## src/rtl/uart_initiator.sv

```systemverilog
// uart_initiator: sends an NBYTES word MSB byte first over UART, then gathers
// NBYTES reply bytes into oData, with a per-byte reply timeout.
// Optional reply-vs-sent comparison: define UART_INITIATOR_CHECK_EN.
// uart_tx / uart_rx are 8N1 serialisers at CLK_FREQ/BAUD_RATE clocks per bit.

module uart_tx #(
    parameter int CLK_FREQ  = 125_000_000,
    parameter int BAUD_RATE = 115_200
) (
    input  logic       clk,
    input  logic       rst,
    input  logic       start,
    input  logic [7:0] data,
    output logic       tx,
    output logic       busy,
    output logic       done
);
    localparam int DIV = CLK_FREQ / BAUD_RATE;
    localparam int CW  = $clog2(DIV) + 1;

    logic [9:0]    shift_q, shift_d;
    logic [CW-1:0] baud_q, baud_d;
    logic [3:0]    bits_q, bits_d;
    logic          busy_q, busy_d;
    logic          done_q, done_d;

    // Load start/data/stop on start, then shift one bit out per baud period
    always_comb begin
        shift_d = shift_q;
        baud_d  = baud_q;
        bits_d  = bits_q;
        busy_d  = busy_q;
        done_d  = 1'b0;
        if (!busy_q) begin
            if (start) begin
                shift_d = {1'b1, data, 1'b0};
                baud_d  = '0;
                bits_d  = 4'd10;
                busy_d  = 1'b1;
            end
        end else if (baud_q == CW'(DIV - 1)) begin
            baud_d  = '0;
            shift_d = {1'b1, shift_q[9:1]};
            bits_d  = bits_q - 4'd1;
            if (bits_q == 4'd1) begin
                busy_d = 1'b0;
                done_d = 1'b1;
            end
        end else begin
            baud_d = baud_q + CW'(1);
        end
    end

    // State registers; the shifter resets to all ones so the line idles high
    always_ff @(posedge clk or posedge rst) begin
        if (rst) begin
            shift_q <= '1;
            baud_q  <= '0;
            bits_q  <= '0;
            busy_q  <= 1'b0;
            done_q  <= 1'b0;
        end else begin
            shift_q <= shift_d;
            baud_q  <= baud_d;
            bits_q  <= bits_d;
            busy_q  <= busy_d;
            done_q  <= done_d;
        end
    end

    assign tx   = shift_q[0];
    assign busy = busy_q;
    assign done = done_q;
endmodule

module uart_rx #(
    parameter int CLK_FREQ  = 125_000_000,
    parameter int BAUD_RATE = 115_200
) (
    input  logic       clk,
    input  logic       rst,
    input  logic       rx,
    output logic [7:0] data,
    output logic       done
);
    localparam int DIV = CLK_FREQ / BAUD_RATE;
    localparam int CW  = $clog2(DIV) + 1;

    logic [1:0]    sync_q, sync_d;
    logic [CW-1:0] baud_q, baud_d;
    logic [3:0]    idx_q, idx_d;
    logic [7:0]    sh_q, sh_d;
    logic [7:0]    data_q, data_d;
    logic          busy_q, busy_d;
    logic          done_q, done_d;
    logic          rx_s;

    assign rx_s = sync_q[1];

    // Synchronise rx, find a start edge, sample each bit near its centre
    always_comb begin
        sync_d = {sync_q[0], rx};
        baud_d = baud_q;
        idx_d  = idx_q;
        sh_d   = sh_q;
        data_d = data_q;
        busy_d = busy_q;
        done_d = 1'b0;
        if (!busy_q) begin
            if (!rx_s) begin
                busy_d = 1'b1;
                baud_d = CW'(DIV / 2);
                idx_d  = '0;
            end
        end else if (baud_q == CW'(DIV - 1)) begin
            baud_d = '0;
            idx_d  = idx_q + 4'd1;
            if (idx_q == 4'd0) begin
                if (rx_s) busy_d = 1'b0;          // glitch, not a real start bit
            end else if (idx_q == 4'd9) begin
                busy_d = 1'b0;
                if (rx_s) begin                   // good stop bit
                    done_d = 1'b1;
                    data_d = sh_q;
                end
            end else begin
                sh_d = {rx_s, sh_q[7:1]};
            end
        end else begin
            baud_d = baud_q + CW'(1);
        end
    end

    // State registers
    always_ff @(posedge clk or posedge rst) begin
        if (rst) begin
            sync_q <= 2'b11;
            baud_q <= '0;
            idx_q  <= '0;
            sh_q   <= '0;
            data_q <= '0;
            busy_q <= 1'b0;
            done_q <= 1'b0;
        end else begin
            sync_q <= sync_d;
            baud_q <= baud_d;
            idx_q  <= idx_d;
            sh_q   <= sh_d;
            data_q <= data_d;
            busy_q <= busy_d;
            done_q <= done_d;
        end
    end

    assign data = data_q;
    assign done = done_q;
endmodule

module uart_initiator #(
    parameter int NBYTES         = 12,
    parameter int CLK_FREQ       = 125_000_000,
    parameter int BAUD_RATE      = 115_200,
    parameter int TIMEOUT_CYCLES = 125_000
) (
    input  logic                iClk,
    input  logic                iRstn,
    input  logic                iStart,
    input  logic [NBYTES*8-1:0] iData,
    input  logic                iRx,
    output logic                oTx,
    output logic [NBYTES*8-1:0] oData,
    output logic                oBusy,
    output logic                oDone,
    output logic                oTimeout,
    output logic                oMismatch
);
    localparam int W     = NBYTES * 8;
    localparam int CNT_W = $clog2(NBYTES) + 1;
    localparam int TMR_W = $clog2(TIMEOUT_CYCLES) + 1;

    typedef enum logic [2:0] {S_IDLE, S_TX, S_WAIT_TX, S_RX, S_DONE} state_t;

    state_t          state_q, state_d;
    logic [W-1:0]    tx_buf_q, tx_buf_d;
    logic [W-1:0]    rx_buf_q, rx_buf_d;
    logic [W-1:0]    data_q, data_d;
    logic [CNT_W-1:0] cnt_q, cnt_d;
    logic [TMR_W-1:0] timer_q, timer_d;
    logic            busy_q, busy_d;
    logic            done_q, done_d;
    logic            timeout_q, timeout_d;
    logic            finish;
    logic            tx_start, tx_busy, tx_done, rx_done;
    logic [7:0]      rx_byte;
    logic            uart_rst;
`ifdef UART_INITIATOR_CHECK_EN
    logic [W-1:0]    ref_q, ref_d;
    logic            mismatch_q, mismatch_d;
`endif

    assign uart_rst = ~iRstn;

    uart_tx #(.CLK_FREQ(CLK_FREQ), .BAUD_RATE(BAUD_RATE)) u_tx (
        .clk(iClk), .rst(uart_rst), .start(tx_start), .data(tx_buf_q[W-1 -: 8]),
        .tx(oTx), .busy(tx_busy), .done(tx_done)
    );

    uart_rx #(.CLK_FREQ(CLK_FREQ), .BAUD_RATE(BAUD_RATE)) u_rx (
        .clk(iClk), .rst(uart_rst), .rx(iRx), .data(rx_byte), .done(rx_done)
    );

    // Transaction sequencing; results are registered on the way into DONE
    always_comb begin
        state_d   = state_q;
        tx_buf_d  = tx_buf_q;
        rx_buf_d  = rx_buf_q;
        data_d    = data_q;
        cnt_d     = cnt_q;
        timer_d   = timer_q;
        busy_d    = busy_q;
        done_d    = 1'b0;
        timeout_d = timeout_q;
        finish    = 1'b0;
        tx_start  = 1'b0;
`ifdef UART_INITIATOR_CHECK_EN
        ref_d      = ref_q;
        mismatch_d = mismatch_q;
`endif
        case (state_q)
            S_IDLE: begin
                if (iStart) begin
                    tx_buf_d  = iData;
                    rx_buf_d  = '0;
                    cnt_d     = '0;
                    timeout_d = 1'b0;
                    busy_d    = 1'b1;
                    state_d   = S_TX;
`ifdef UART_INITIATOR_CHECK_EN
                    ref_d      = iData;
                    mismatch_d = 1'b0;
`endif
                end
            end
            S_TX: begin
                if ((cnt_q < CNT_W'(NBYTES)) && !tx_busy) begin
                    tx_start = 1'b1;
                    tx_buf_d = tx_buf_q << 8;
                    cnt_d    = cnt_q + CNT_W'(1);
                    state_d  = S_WAIT_TX;
                end
            end
            S_WAIT_TX: begin
                if (tx_done) begin
                    if (cnt_q == CNT_W'(NBYTES)) begin
                        cnt_d   = '0;
                        timer_d = '0;
                        state_d = S_RX;
                    end else begin
                        state_d = S_TX;
                    end
                end
            end
            S_RX: begin
                // A byte arriving on the expiry cycle takes priority over the timeout
                if (rx_done) begin
                    rx_buf_d = (rx_buf_q << 8) | W'(rx_byte);
                    cnt_d    = cnt_q + CNT_W'(1);
                    timer_d  = '0;
                    if (cnt_q == CNT_W'(NBYTES - 1)) finish = 1'b1;
                end else if (timer_q == TMR_W'(TIMEOUT_CYCLES - 1)) begin
                    timeout_d = 1'b1;
                    finish    = 1'b1;
                end else if (timer_q != {TMR_W{1'b1}}) begin
                    timer_d = timer_q + TMR_W'(1);
                end
                if (finish) begin
                    data_d  = rx_buf_d;
                    done_d  = 1'b1;
                    busy_d  = 1'b0;
                    state_d = S_DONE;
`ifdef UART_INITIATOR_CHECK_EN
                    mismatch_d = (rx_buf_d != ref_q) || timeout_d;
`endif
                end
            end
            S_DONE:  state_d = S_IDLE;
            default: state_d = S_IDLE;
        endcase
    end

    // FSM and datapath registers
    always_ff @(posedge iClk or negedge iRstn) begin
        if (!iRstn) begin
            state_q   <= S_IDLE;
            tx_buf_q  <= '0;
            rx_buf_q  <= '0;
            data_q    <= '0;
            cnt_q     <= '0;
            timer_q   <= '0;
            busy_q    <= 1'b0;
            done_q    <= 1'b0;
            timeout_q <= 1'b0;
`ifdef UART_INITIATOR_CHECK_EN
            ref_q      <= '0;
            mismatch_q <= 1'b0;
`endif
        end else begin
            state_q   <= state_d;
            tx_buf_q  <= tx_buf_d;
            rx_buf_q  <= rx_buf_d;
            data_q    <= data_d;
            cnt_q     <= cnt_d;
            timer_q   <= timer_d;
            busy_q    <= busy_d;
            done_q    <= done_d;
            timeout_q <= timeout_d;
`ifdef UART_INITIATOR_CHECK_EN
            ref_q      <= ref_d;
            mismatch_q <= mismatch_d;
`endif
        end
    end

    assign oData    = data_q;
    assign oBusy    = busy_q;
    assign oDone    = done_q;
    assign oTimeout = timeout_q;
`ifdef UART_INITIATOR_CHECK_EN
    assign oMismatch = mismatch_q;
`else
    assign oMismatch = 1'b0;
`endif
endmodule

```

## config.mk

```make
export PLATFORM = ihp-sg13g2
export DESIGN_NAME = uart_initiator
export DESIGN_NICKNAME = d
export VERILOG_FILES = /design/src/rtl/uart_initiator.sv
export SDC_FILE = /design/constraint.sdc
export NUM_CORES = 1
export LEC_CHECK = 0
export BUFFER_PORTS_ARGS = -buffer_cell sg13g2_buf_1
export CAP_MARGIN = 40
export CORE_MARGIN = 18
export CORE_UTILIZATION = 30
export CTS_CLUSTER_SIZE = 7
export DETAILED_ROUTE_END_ITERATION = 16
export SYNTH_ARGS = -nofsm -noshare
export SYNTH_HDL_FRONTEND = slang
export SYNTH_SLANG_ARGS = --single-unit
```

## constraint.sdc

```tcl
create_clock -name iClk -period 3.13 [get_ports iClk]
set_input_delay 0.626 -clock iClk [delete_from_list [all_inputs] [get_ports iClk]]
set_output_delay 0.626 -clock iClk [all_outputs]
set_load 0.02 [all_outputs]
```

## ihp-sg13g2_excerpts/config.mk

```make
# From ihp-sg13g2/config.mk (excerpt)
# A value set with ?= is a default, which the design's own settings replace.
export DONT_USE_CELLS += \
sg13g2_lgcp_1 \
sg13g2_sighold \
sg13g2_slgcp_1 \
sg13g2_dfrbp_2
export MIN_ROUTING_LAYER    ?= Metal2
export MAX_ROUTING_LAYER    ?= Metal5
```

## ihp-sg13g2_excerpts/tech.lef

```lef
# From ihp-sg13g2/lef/sg13g2_tech.lef (excerpt)
LAYER Metal1
  TYPE ROUTING ;
  DIRECTION HORIZONTAL ;
  PITCH 0.42 ;
  WIDTH 0.16 ;
END Metal1
LAYER Metal2
  TYPE ROUTING ;
  DIRECTION VERTICAL ;
  PITCH 0.48 ;
  WIDTH 0.20 ;
END Metal2
LAYER Metal3
  TYPE ROUTING ;
  DIRECTION HORIZONTAL ;
  PITCH 0.42 ;
  WIDTH 0.20 ;
END Metal3
LAYER Metal4
  TYPE ROUTING ;
  DIRECTION VERTICAL ;
  PITCH 0.48 ;
  WIDTH 0.20 ;
END Metal4
LAYER Metal5
  TYPE ROUTING ;
  DIRECTION HORIZONTAL ;
  PITCH 0.42 ;
  WIDTH 0.20 ;
END Metal5
# From ihp-sg13g2/lef/sg13g2_stdcell.lef (excerpt)
SITE CoreSite
  CLASS CORE ;
  SIZE 0.48 BY 3.78 ;
END CoreSite
```

## ihp-sg13g2_excerpts/setRC.tcl

```tcl
# From ihp-sg13g2/setRC.tcl (excerpt)
# kohm/um and pF/um, for estimates until the routed wires are extracted.
set_layer_rc -layer Metal2 -resistance 2.53519E-03 -capacitance 1.69121E-04
set_layer_rc -layer Metal3 -resistance 1.54329E-03 -capacitance 1.82832E-04
set_layer_rc -layer Metal4 -resistance 6.31424E-04 -capacitance 1.66454E-04
set_layer_rc -layer Metal5 -resistance 6.84051E-04 -capacitance 8.57431E-05
set_wire_rc -signal -resistance 2.07259E-03 -capacitance 1.73072E-04
set_wire_rc -clock -resistance 2.48603E-03 -capacitance 1.44812E-04
```

## ihp-sg13g2_excerpts/cells.lib

```liberty
/* Excerpt of the cell library that the flow read, with its values unchanged. It holds, for a
   selection of cell families, the type with the most total area after synthesis. It also covers
   part of the worst setup path after synthesis. Some of that path's arcs have their delay table,
   with only the index points near the path's slews and loads. Where several tables fit an arc's
   edges, the slowest sets its delay; tables that set no delay on this path are left out. Other
   cells, attributes and tables are omitted. */
/* ihp-sg13g2/lib/sg13g2_stdcell_typ_1p20V_25C.lib */
library (sg13g2_stdcell_typ_1p20V_25C) {
  delay_model : table_lookup;
  capacitive_load_unit (1,pf);
  leakage_power_unit : "1pW";
  time_unit : "1ns";
  voltage_unit : "1V";
  nom_temperature : 25;
  nom_voltage : 1.2;
  operating_conditions (sg13g2_stdcell_typ_1p20V_25C) {
    process : 1;
    temperature : 25;
    voltage : 1.2;
  }
  lu_table_template (TIMING_DELAY_7x7ds1) {
    variable_1 : input_net_transition;
    variable_2 : total_output_net_capacitance;
  }
  cell (sg13g2_buf_1) {
    area : 7.2576;
    pin (X) {
      direction : "output";
      function : "A";
      timing () {
        related_pin : "A";
        timing_sense : positive_unate;
        timing_type : combinational;
        cell_fall (TIMING_DELAY_7x7ds1) {
          index_1 ("0.0186, 0.0966");
          index_2 ("0.001, 0.0234, 0.039");
          values ( \
            "0.0526983, 0.107891, 0.142774", \
            "0.0854813, 0.142136, 0.177085" \
          );
        }
      }
    }
    pin (A) {
      direction : "input";
      capacitance : 0.00226339;
      rise_capacitance : 0.00229273;
      fall_capacitance : 0.00223405;
    }
  }
  cell (sg13g2_buf_4) {
    area : 14.5152;
    pin (X) {
      direction : "output";
      function : "A";
      timing () {
        related_pin : "A";
        timing_sense : positive_unate;
        timing_type : combinational;
        cell_rise (TIMING_DELAY_7x7ds1) {
          index_1 ("0.0186, 0.0966");
          index_2 ("0.001, 0.0936");
          values ( \
            "0.0708627, 0.146472", \
            "0.112562, 0.189354" \
          );
        }
      }
    }
    pin (A) {
      direction : "input";
      capacitance : 0.00370215;
      rise_capacitance : 0.0038592;
      fall_capacitance : 0.00354511;
    }
  }
  cell (sg13g2_buf_8) {
    area : 23.5872;
    pin (X) {
      direction : "output";
      function : "A";
      timing () {
        related_pin : "A";
        timing_sense : positive_unate;
        timing_type : combinational;
        cell_rise (TIMING_DELAY_7x7ds1) {
          index_1 ("0.0186, 0.0966, 0.174");
          index_2 ("0.001, 0.1872");
          values ( \
            "0.0558704, 0.128711", \
            "0.0936785, 0.167695", \
            "0.118276, 0.194256" \
          );
        }
      }
    }
    pin (A) {
      direction : "input";
      capacitance : 0.00856578;
      rise_capacitance : 0.00870885;
      fall_capacitance : 0.00842272;
    }
  }
  cell (sg13g2_dfrbpq_1) {
    area : 48.9888;
    cell_leakage_power : 510.516;
    pin (Q) {
      direction : "output";
      function : "IQ";
    }
    pin (CLK) {
      direction : "input";
      capacitance : 0.00276968;
      rise_capacitance : 0.00296935;
      fall_capacitance : 0.00253673;
    }
    pin (D) {
      direction : "input";
      capacitance : 0.00141962;
      rise_capacitance : 0.00140953;
      fall_capacitance : 0.00142972;
    }
    pin (RESET_B) {
      direction : "input";
      capacitance : 0.00508666;
      rise_capacitance : 0.00509659;
      fall_capacitance : 0.00507838;
    }
    ff (IQ,IQN) {
      clear : "RESET_B'";
      clocked_on : "CLK";
      next_state : "D";
    }
  }
  cell (sg13g2_mux2_1) {
    area : 18.144;
    cell_leakage_power : 246.339;
    pin (X) {
      direction : "output";
      function : "(!S*A0)+(S*A1)";
      timing () {
        related_pin : "S";
        timing_sense : negative_unate;
        timing_type : combinational;
        when : "(A0 * !A1)";
        cell_fall (TIMING_DELAY_7x7ds1) {
          index_1 ("0.0186, 0.0966, 0.174");
          index_2 ("0.001, 0.0234");
          values ( \
            "0.138607, 0.204684", \
            "0.171992, 0.237997", \
            "0.193266, 0.259153" \
          );
        }
      }
    }
    pin (A0) {
      direction : "input";
      capacitance : 0.00278055;
      rise_capacitance : 0.00282301;
      fall_capacitance : 0.00273808;
    }
    pin (A1) {
      direction : "input";
      capacitance : 0.00288461;
      rise_capacitance : 0.0029269;
      fall_capacitance : 0.00284232;
    }
    pin (S) {
      direction : "input";
      capacitance : 0.00505031;
      rise_capacitance : 0.00509659;
      fall_capacitance : 0.00500403;
    }
  }
  cell (sg13g2_nand2_1) {
    area : 7.2576;
    pin (Y) {
      direction : "output";
      function : "!(A*B)";
      timing () {
        related_pin : "B";
        timing_sense : negative_unate;
        timing_type : combinational;
        cell_rise (TIMING_DELAY_7x7ds1) {
          index_1 ("0.0186, 0.0966, 0.174");
          index_2 ("0.001, 0.0234");
          values ( \
            "0.0264791, 0.090237", \
            "0.0522366, 0.133473", \
            "0.0659379, 0.1681" \
          );
        }
        cell_fall (TIMING_DELAY_7x7ds1) {
          index_1 ("0.0186, 0.0966");
          index_2 ("0.001, 0.0234, 0.039");
          values ( \
            "0.0350609, 0.128175, 0.191859", \
            "0.0596944, 0.16506, 0.229528" \
          );
        }
      }
    }
    pin (A) {
      direction : "input";
      capacitance : 0.00288593;
      rise_capacitance : 0.00292764;
      fall_capacitance : 0.00284422;
    }
    pin (B) {
      direction : "input";
      capacitance : 0.00297812;
      rise_capacitance : 0.00309603;
      fall_capacitance : 0.0028602;
    }
  }
  cell (sg13g2_nand3_1) {
    area : 9.072;
    cell_leakage_power : 87.1848;
    pin (Y) {
      direction : "output";
      function : "!(A*B*C)";
    }
    pin (A) {
      direction : "input";
      capacitance : 0.00287977;
      rise_capacitance : 0.00291574;
      fall_capacitance : 0.0028438;
    }
    pin (B) {
      direction : "input";
      capacitance : 0.00300949;
      rise_capacitance : 0.00311491;
      fall_capacitance : 0.00290407;
    }
    pin (C) {
      direction : "input";
      capacitance : 0.00297917;
      rise_capacitance : 0.00310025;
      fall_capacitance : 0.00285809;
    }
  }
  cell (sg13g2_nor2b_1) {
    area : 9.072;
    pin (Y) {
      direction : "output";
      function : "!(A+!B_N)";
      timing () {
        related_pin : "B_N";
        timing_sense : positive_unate;
        timing_type : combinational;
        cell_rise (TIMING_DELAY_7x7ds1) {
          index_1 ("0.0186, 0.0966, 0.174");
          index_2 ("0.001, 0.0234");
          values ( \
            "0.0718906, 0.203199", \
            "0.105429, 0.236985", \
            "0.126989, 0.258726" \
          );
        }
      }
    }
    pin (A) {
      direction : "input";
      capacitance : 0.00292348;
      rise_capacitance : 0.00299738;
      fall_capacitance : 0.00284958;
    }
    pin (B_N) {
      direction : "input";
      capacitance : 0.00226593;
      rise_capacitance : 0.00229613;
      fall_capacitance : 0.00223574;
    }
  }
  cell (sg13g2_o21ai_1) {
    area : 9.072;
    cell_leakage_power : 126.64;
    pin (Y) {
      direction : "output";
      function : "!((A1+A2)*B1)";
    }
    pin (A1) {
      direction : "input";
      capacitance : 0.00337155;
      rise_capacitance : 0.00346418;
      fall_capacitance : 0.00327892;
    }
    pin (A2) {
      direction : "input";
      capacitance : 0.0033406;
      rise_capacitance : 0.00352754;
      fall_capacitance : 0.00315366;
    }
    pin (B1) {
      direction : "input";
      capacitance : 0.00320963;
      rise_capacitance : 0.00329962;
      fall_capacitance : 0.00311964;
    }
  }
}
```

### Yosys cells after proc, flatten, opt, wreduce, memory -nomap -nowiden

Cells that the tools add are included.

| storage, ports and cells | value |
|---|---|
| input port bits | 100 |
| output and inout port bits | 101 |
| logic and storage cells | 147 |
| flip-flop bits (word level) | 381 |

| operators by class | value |
|---|---|
| muxes and demuxes | 71 |
| magnitude comparators | 1 |
| bitwise logic cells | 3 |
| reductions and logical operators | 21 |
| $add $sub $neg | 6 |
| eq/ne operators | 24 |

Operators by type and width:

| operator | count |
|---|---|
| 96-bit two-way mux | 4 |
| 96-bit one-hot mux with 2 select lines | 2 |
| 96-bit by 8-bit bitwise OR with 96-bit output | 1 |
| 18-bit two-way mux | 5 |
| 12-bit two-way mux | 6 |
| 18-bit one-hot mux with 2 select lines | 1 |
| 1-bit two-way mux | 30 |
| 10-bit two-way mux | 3 |
| 5-bit two-way mux | 5 |
| 12-bit by 1-bit adder with 12-bit output, second input constant | 2 |
| 12-bit by 11-bit equality test with 1-bit output, second input constant | 2 |
| 4-bit two-way mux | 6 |
| 5-bit one-hot mux with 4 select lines | 1 |
| 18-bit by 1-bit adder with 18-bit output, second input constant | 1 |
| 18-bit by 17-bit equality test with 1-bit output, second input constant | 1 |
| 18-bit inequality test, second input constant | 1 |
| 2-bit inequality test, second input constant | 9 |
| 3-bit two-way mux | 4 |
| 3-bit one-hot mux with 4 select lines | 1 |
| 4-bit AND reduction | 3 |
| 5-bit by 4-bit equality test with 1-bit output, second input constant | 2 |
| 5-bit AND reduction | 2 |
| 2-bit AND reduction | 4 |
| 2-bit nonzero test | 4 |
| 20 further kinds | 26 |

### Depth between registers and ports, before layout

| depth | value |
|---|---|
| depth after elaboration | 6 |
| depth in mapped cells | 10 |
| depth with buffers taken out | 5 |

### Cells and area by module

From an unflattened synthesis, not the netlist that was laid out.

| second synthesis, totals | value |
|---|---|
| cells, all modules | 1935 |
| area, all modules | 32949.3 µm² |

By module, submodules not included:

| module | instances | area each (µm²) | seq. area each (µm²) | cells each |
|---|---|---|---|---|
| uart_initiator | 1 | 27027.2 | 15529.4 | 1597 |
| uart_rx | 1 | 3046.3 | 1763.6 | 156 |
| uart_tx | 1 | 2875.8 | 1322.7 | 182 |

### Least setup slack after synthesis

OpenSTA, ideal clock, no wires.

| timing | value |
|---|---|
| path type | input-to-reg |
| start | in iStart |
| end | reg tx_buf_q[75] |
| buffers on the path | 4 |
| setup slack | 1.613 ns |
| data arrival time | 1.395 ns |
| setup time | 0.122 ns |
| cell stages on the path | 8 |
| data required time | 3.008 ns |
| path through | nor2b_1 nand2_1 buf_1 nand2_1 buf_4 buf_8 buf_4 mux2_1 |

| on the way | value |
|---|---|
| longest elaborated chain between the ends | 2 |

RTL lines:

| item | RTL line | RTL |
|---|---|---|
| start, declared | 167 | `input logic iStart,` |
| 2-bit inequality test (no line) | n/a |  |
| 3-bit AND reduction (no line) | n/a |  |
| end signal, assigned | 309 | `tx_buf_q <= tx_buf_d;` |
| end, declared | 184 | `logic [W-1:0] tx_buf_q, tx_buf_d;` |

No other way between the ends.
A chain may end at the register's enable or synchronous reset.

### Final worst setup path

| timing | value |
|---|---|
| start | reg state_q[0] |
| end | reg tx_buf_q[8] |

| on the way | value |
|---|---|
| longest elaborated chain between the ends | 3 |
| elaborated cells between the ends (all ways) | 7 |
| classes of those cells | eq/ne (3); mux (1); reduce/logical (3) |

RTL lines:

| item | RTL line | RTL |
|---|---|---|
| start, declared | 183 | `state_t state_q, state_d;` |
| start signal, assigned | 308 | `state_q <= state_d;` |
| 3-bit by 1-bit equality test with 1-bit output / 3-bit zero test (equally long branches) | 229 | `case (state_q)` |
| 2-bit inequality test (no line) / 2-bit nonzero test (equally long branches) | n/a |  |
| 3-bit AND reduction (no line) | n/a |  |

Several ways; a longest one is shown, not always the timed one.

### Cells and area after synthesis, for the excerpt's cell types

Instances and area:

| cell type | count | area (µm²) |
|---|---|---|
| dfrbpq_1 | 380 | 18615.7 |
| mux2_1 | 303 | 5497.6 |
| o21ai_1 | 238 | 2159.1 |
| nand3_1 | 138 | 1251.9 |
| nand2_1 | 151 | 1095.9 |
| buf_1 | 83 | 602.4 |
| buf_8 | 13 | 306.6 |
| buf_4 | 10 | 145.2 |
| nor2b_1 | 9 | 81.6 |
| other types (26) | 393 | 3466.9 |
| total | 1718 | 33223.1 |

### Cell delays on the worst setup path before layout

OpenSTA, ideal clock, no wires.

| start of the path | value |
|---|---|
| path type | input-to-reg |
| arrival at the input port | 0.6260 ns |

Arcs:

| cell type | arc | edges | slew at the input (ns) | fanout | load (pF) | arc delay (ns) |
|---|---|---|---|---|---|---|
| nor2b_1 | B_N -> Y | rise -> rise | 0.0000 | 2 | 0.0060 | 0.0934 |
| nand2_1 | B -> Y | rise -> fall | 0.0747 | 1 | 0.0022 | 0.0584 |
| buf_1 | A -> X | fall -> fall | 0.0356 | 7 | 0.0166 | 0.0985 |
| nand2_1 | B -> Y | fall -> rise | 0.0602 | 1 | 0.0039 | 0.0496 |
| buf_4 | A -> X | rise -> rise | 0.0373 | 7 | 0.0247 | 0.1003 |
| buf_8 | A -> X | rise -> rise | 0.0423 | 10 | 0.0485 | 0.0860 |
| buf_4 | A -> X | rise -> rise | 0.0382 | 10 | 0.0510 | 0.1223 |
| mux2_1 | S -> X | rise -> fall | 0.0670 | 1 | 0.0014 | 0.1606 |

| end of the path | value |
|---|---|
| data arrival time | 1.3951 ns |
| data required time | 3.0082 ns |
| setup slack | 1.6131 ns |

==> results <==
- The peak clock frequency supported by timing is 0.458 GHz.
- Across the VDD grid, the largest voltage drop is 8.43 mV.
- The number of nets in the final layout is 2141.
- Clock-pin slew was measured on the worst setup and hold paths at 0.02 ns.
- In this run, placement finished with an instance count of 1975.
- The via count of the first global-routing pass is 14100.
- The cell count after synthesis came out at 1718.
- The initial antenna violation count is 0.
- Compared with the post-synthesis result, the final layout area differs by 13.3%.
- The final critical-path setup slack is 0.947 ns.
- The net count of the mapped netlist is 1818.
- The end-of-flow core utilization is 34.4%.
- The die is 369 µm tall.
- The clock latency on the worst-skew pair is 0.29 ns.
- The layout filler cell count is 6801.
- 0 antenna diodes ended up in the layout.
- Of the total power, the clock network draws 40.2%.
- The area occupied by registers is 18600 µm².
- The total overflow reported by the global router is 0.
- The setup clock skew after layout is 0.0102 ns.
- In the final layout, the multi-input gates occupy 12200 µm².
- In the final layout, the share of cells above drive strength 1 is 4.12%.
- The overall power after layout is 11.4 mW.
- In the global route stage, overall resource usage came out at 6.10%.
- The path class of the lowest-slack min-delay path is reg2reg.
- The Metal2 wire length is 33200 µm.
- The floorplan has 87 rows.
- 201 I/O pins were placed.
- Combinational logic is responsible for 2.4% of the overall power.
- Before antenna repair, the detailed router went through 5 iterations.
- The H-tree was split into 3 levels.
- The data required time of the worst path is 3.30 ns.
- The wire-length estimate of the detail-placed layout is 50500 µm.
- For this run, global-route usage on Metal4 was measured as 0%.
- Buffers added to address setup during post-CTS repair amount to 0.
- The final route contains 13100 vias.
- The count of yosys warnings during synthesis is 1.
- The leakage dissipation is 4730 nW.
- Summing the sequential cell areas from Yosys gives 56.0% of the chip area.
- The die outline area is 136000 µm².
- A synthesized cell averages 19.3 µm².
- Global routing consumed, on the Metal2 layer, 14.3% of the routing resources.
- The first routing iteration left 690 violations.
- The total negative slack is 0 ns.
- The post-detailed-route count of antenna-violating nets is 0.
- In this run the power spent charging and discharging nets is 1.71 mW.
- The largest fanout on the critical path is 8.
- Entering global routing, the biggest net connects 9 pins.
- The worst setup path is of the reg2reg kind.
- The arrival time at the worst endpoint is 2.35 ns.
- The first-pass GRT wire length is 99100 µm.
- After routing the design area is 37600 µm².
- The placed cell area is 34600 µm².
- The hold buffer count at cts is 0.
- The final layout contains routed wiring with a total length of 64500 µm.
- The power per cell area is 302 nW/µm².
- For the pin with the worst max-slew slack, the measured transition is 0.545 ns.
- The cell at the root of the clock tree is buf_16.
- The final number of hold-violating endpoints was 0.
- Setup repair after global routing left no endpoint under its margin.
- The starting density of the core is 30.4%.
- The most heavily used metal layer in global routing is Metal2.
- The max-fanout violation count is 0.
- In the layout the commonest cells are 405 x buf_1, 380 x dfrbpq_1, 303 x mux2_1.
- The core box area is 109000 µm².
- The largest buffer count on any clock path is 3.
- The run finished with clean final reports.
- The fraction of Metal3 tracks used by global routing is 10.5%.
- The share of total power dissipated in sequential elements is 57.4%.
- The worst hold margin is 0.196 ns.
- The finished layout holds 2041 standard cells, fillers aside.
- For the finished layout, the period the worst path requires is 2.18 ns.
- Dividing the detail-routed wire length by the instance count gives 31.6 µm.
- The internal power consumption is 9.64 mW.
- The routed design uses 30400 µm of Metal3 wire.
- Clock tree synthesis inserted a total of 64 buffers.
- Routability-driven placement finished with a final weighted congestion of 0.541.
- The design received a total of 0 well taps at floorplan.
- In the routed layout, each cell is associated on average with a via count of 6.42.
- The most frequent standard cell in the layout excluding fill and tap cells is buf_1.
- The flip-flop and latch count after synthesis is 380.
- The tightest slew margin relative to the limit is 78.3%.
- Timing analysis after detailed placement gives a worst setup slack of 0.788 ns.
- The residual DRC count is 0.
- The post-cts repair resize count is 0.
- TritonCTS built the clock tree.
- The switching part of the total is 15.1%.
- Clock tree synthesis found a total of 380 sinks.
- Setup violations remaining at the end of the flow were counted as 0.
- The cell area after synthesis is 33200 µm².
- The worst setup path is captured at a flip-flop.
- After synthesis, the netlist uses 35 different library cells.
- The worst setup path is launched from a flip-flop.
- The share of the clock period used by the worst path after layout is 69.8%.
- Detailed routing placed a total of 840 µm of wire on Metal4.
- The count of buffers added on input and output ports is 199.
- The number of max-slew violations in the final report is 0.
- The horizontal die dimension is 369 µm.
- The tool flagged a number of max-cap violations equal to 0.
==> final timing paths <==
| path | startpoint | cells after the start | slack, ns | to |
|---|---|---|---|---|
| setup / recovery | state_q[0] | 7 | 0.95 | tx_buf_q[8] |
| hold / removal | u_rx.sync_q[0] | 0 | 0.20 | u_rx.sync_q[1] |
| setup reg to reg | state_q[0] | 7 | 0.95 | tx_buf_q[8] |
| hold reg to reg | u_rx.sync_q[0] | 0 | 0.20 | u_rx.sync_q[1] |
| max in group asynchronous | iRstn | 5 | 1.58 | u_tx.shift_q[2] |
| min in group asynchronous | iRstn | 2 | 0.86 | tx_buf_q[29] |
==> flip-flops by register name (all words and copies together), names as in the netlist, 4 cells and up <==
register,flops
cnt_q,5
oData,96
rx_buf_q,96
timer_q,18
tx_buf_q,96
u_rx.baud_q,12
u_rx.data,8
u_rx.idx_q,4
u_rx.sh_q,8
u_tx.baud_q,12
u_tx.bits_q,4
u_tx.shift_q,9
==> worst max-delay path, stage by stage (launching register included) <==
cell and delay, ns:
dfrbpq_1 0.24, buf_1 0.18, nor2b_1 0.15, nand4_1 0.40
nand2_1 0.34, buf_1 0.28, buf_1 0.26, mux2_1 0.21
==> synth_stat cells <==
cell type	count	area [µm²]
a21o_1	9	114
a21oi_1	34	308
a221oi_1	6	87.1
a22oi_1	10	108
and2_1	15	136
and3_1	4	50.8
and4_1	3	43.5
buf_1	83	602
buf_16	3	136
buf_2	49	445
buf_4	10	145
buf_8	13	307
dfrbpq_1	380	18600
inv_1	136	740
mux2_1	303	5500
nand2_1	151	1100
nand2_2	1	10.9
nand2b_1	21	191
nand3_1	138	1250
nand3b_1	4	50.8
nand4_1	14	152
nor2_1	26	189
nor2_2	2	21.8
nor2b_1	9	81.6
nor3_1	14	127
nor3_2	2	32.7
nor4_1	12	131
nor4_2	3	65.3
o21ai_1	238	2160
or2_1	5	45.4
or3_1	1	12.7
or4_1	3	43.5
tielo	1	7.26
xnor2_1	9	131
xor2_1	6	87.1
==> layer usage <==
| metal | part of all wire (%) | vias to the layer above |
|---|---|---|
| Metal1 | - | 6825 |
| Metal2 | 52 | 6103 |
| Metal3 | 47 | 169 |
| Metal4 | 1.3 | 0 |
| Metal5 | 0 | - |
==> kinds of logic after synthesis <==
family	count (synthesis)	synth area share (%)
other	1	0.0218
AO/OA/AOI/OAI	297	8.36
multiplexers	303	16.5
XOR/XNOR	15	0.655
AND/OR/NAND/NOR	428	11.2
flip-flops	380	56.0
buffers and inverters	294	7.15
==> layout make-up <==
class	count	share of cell area (%)
inverters	136	1.97
clock buffers	66	7.96
tie cells	1	0.0193
flip-flops and latches	380	49.5
multi-input cells	1043	32.5
repair buffers	415	8.09
==> power groups by stage <==
stage	registers, mW	logic [mW]	clock network, mW
after floorplan	6.53	0.153	0
after global placement	6.56	0.265	0
after detailed placement	6.56	0.272	0
after CTS	6.52	0.274	4.61
after global routing	6.52	0.305	4.79
final	6.52	0.271	4.57
Power figures use the tool's default switching activity.
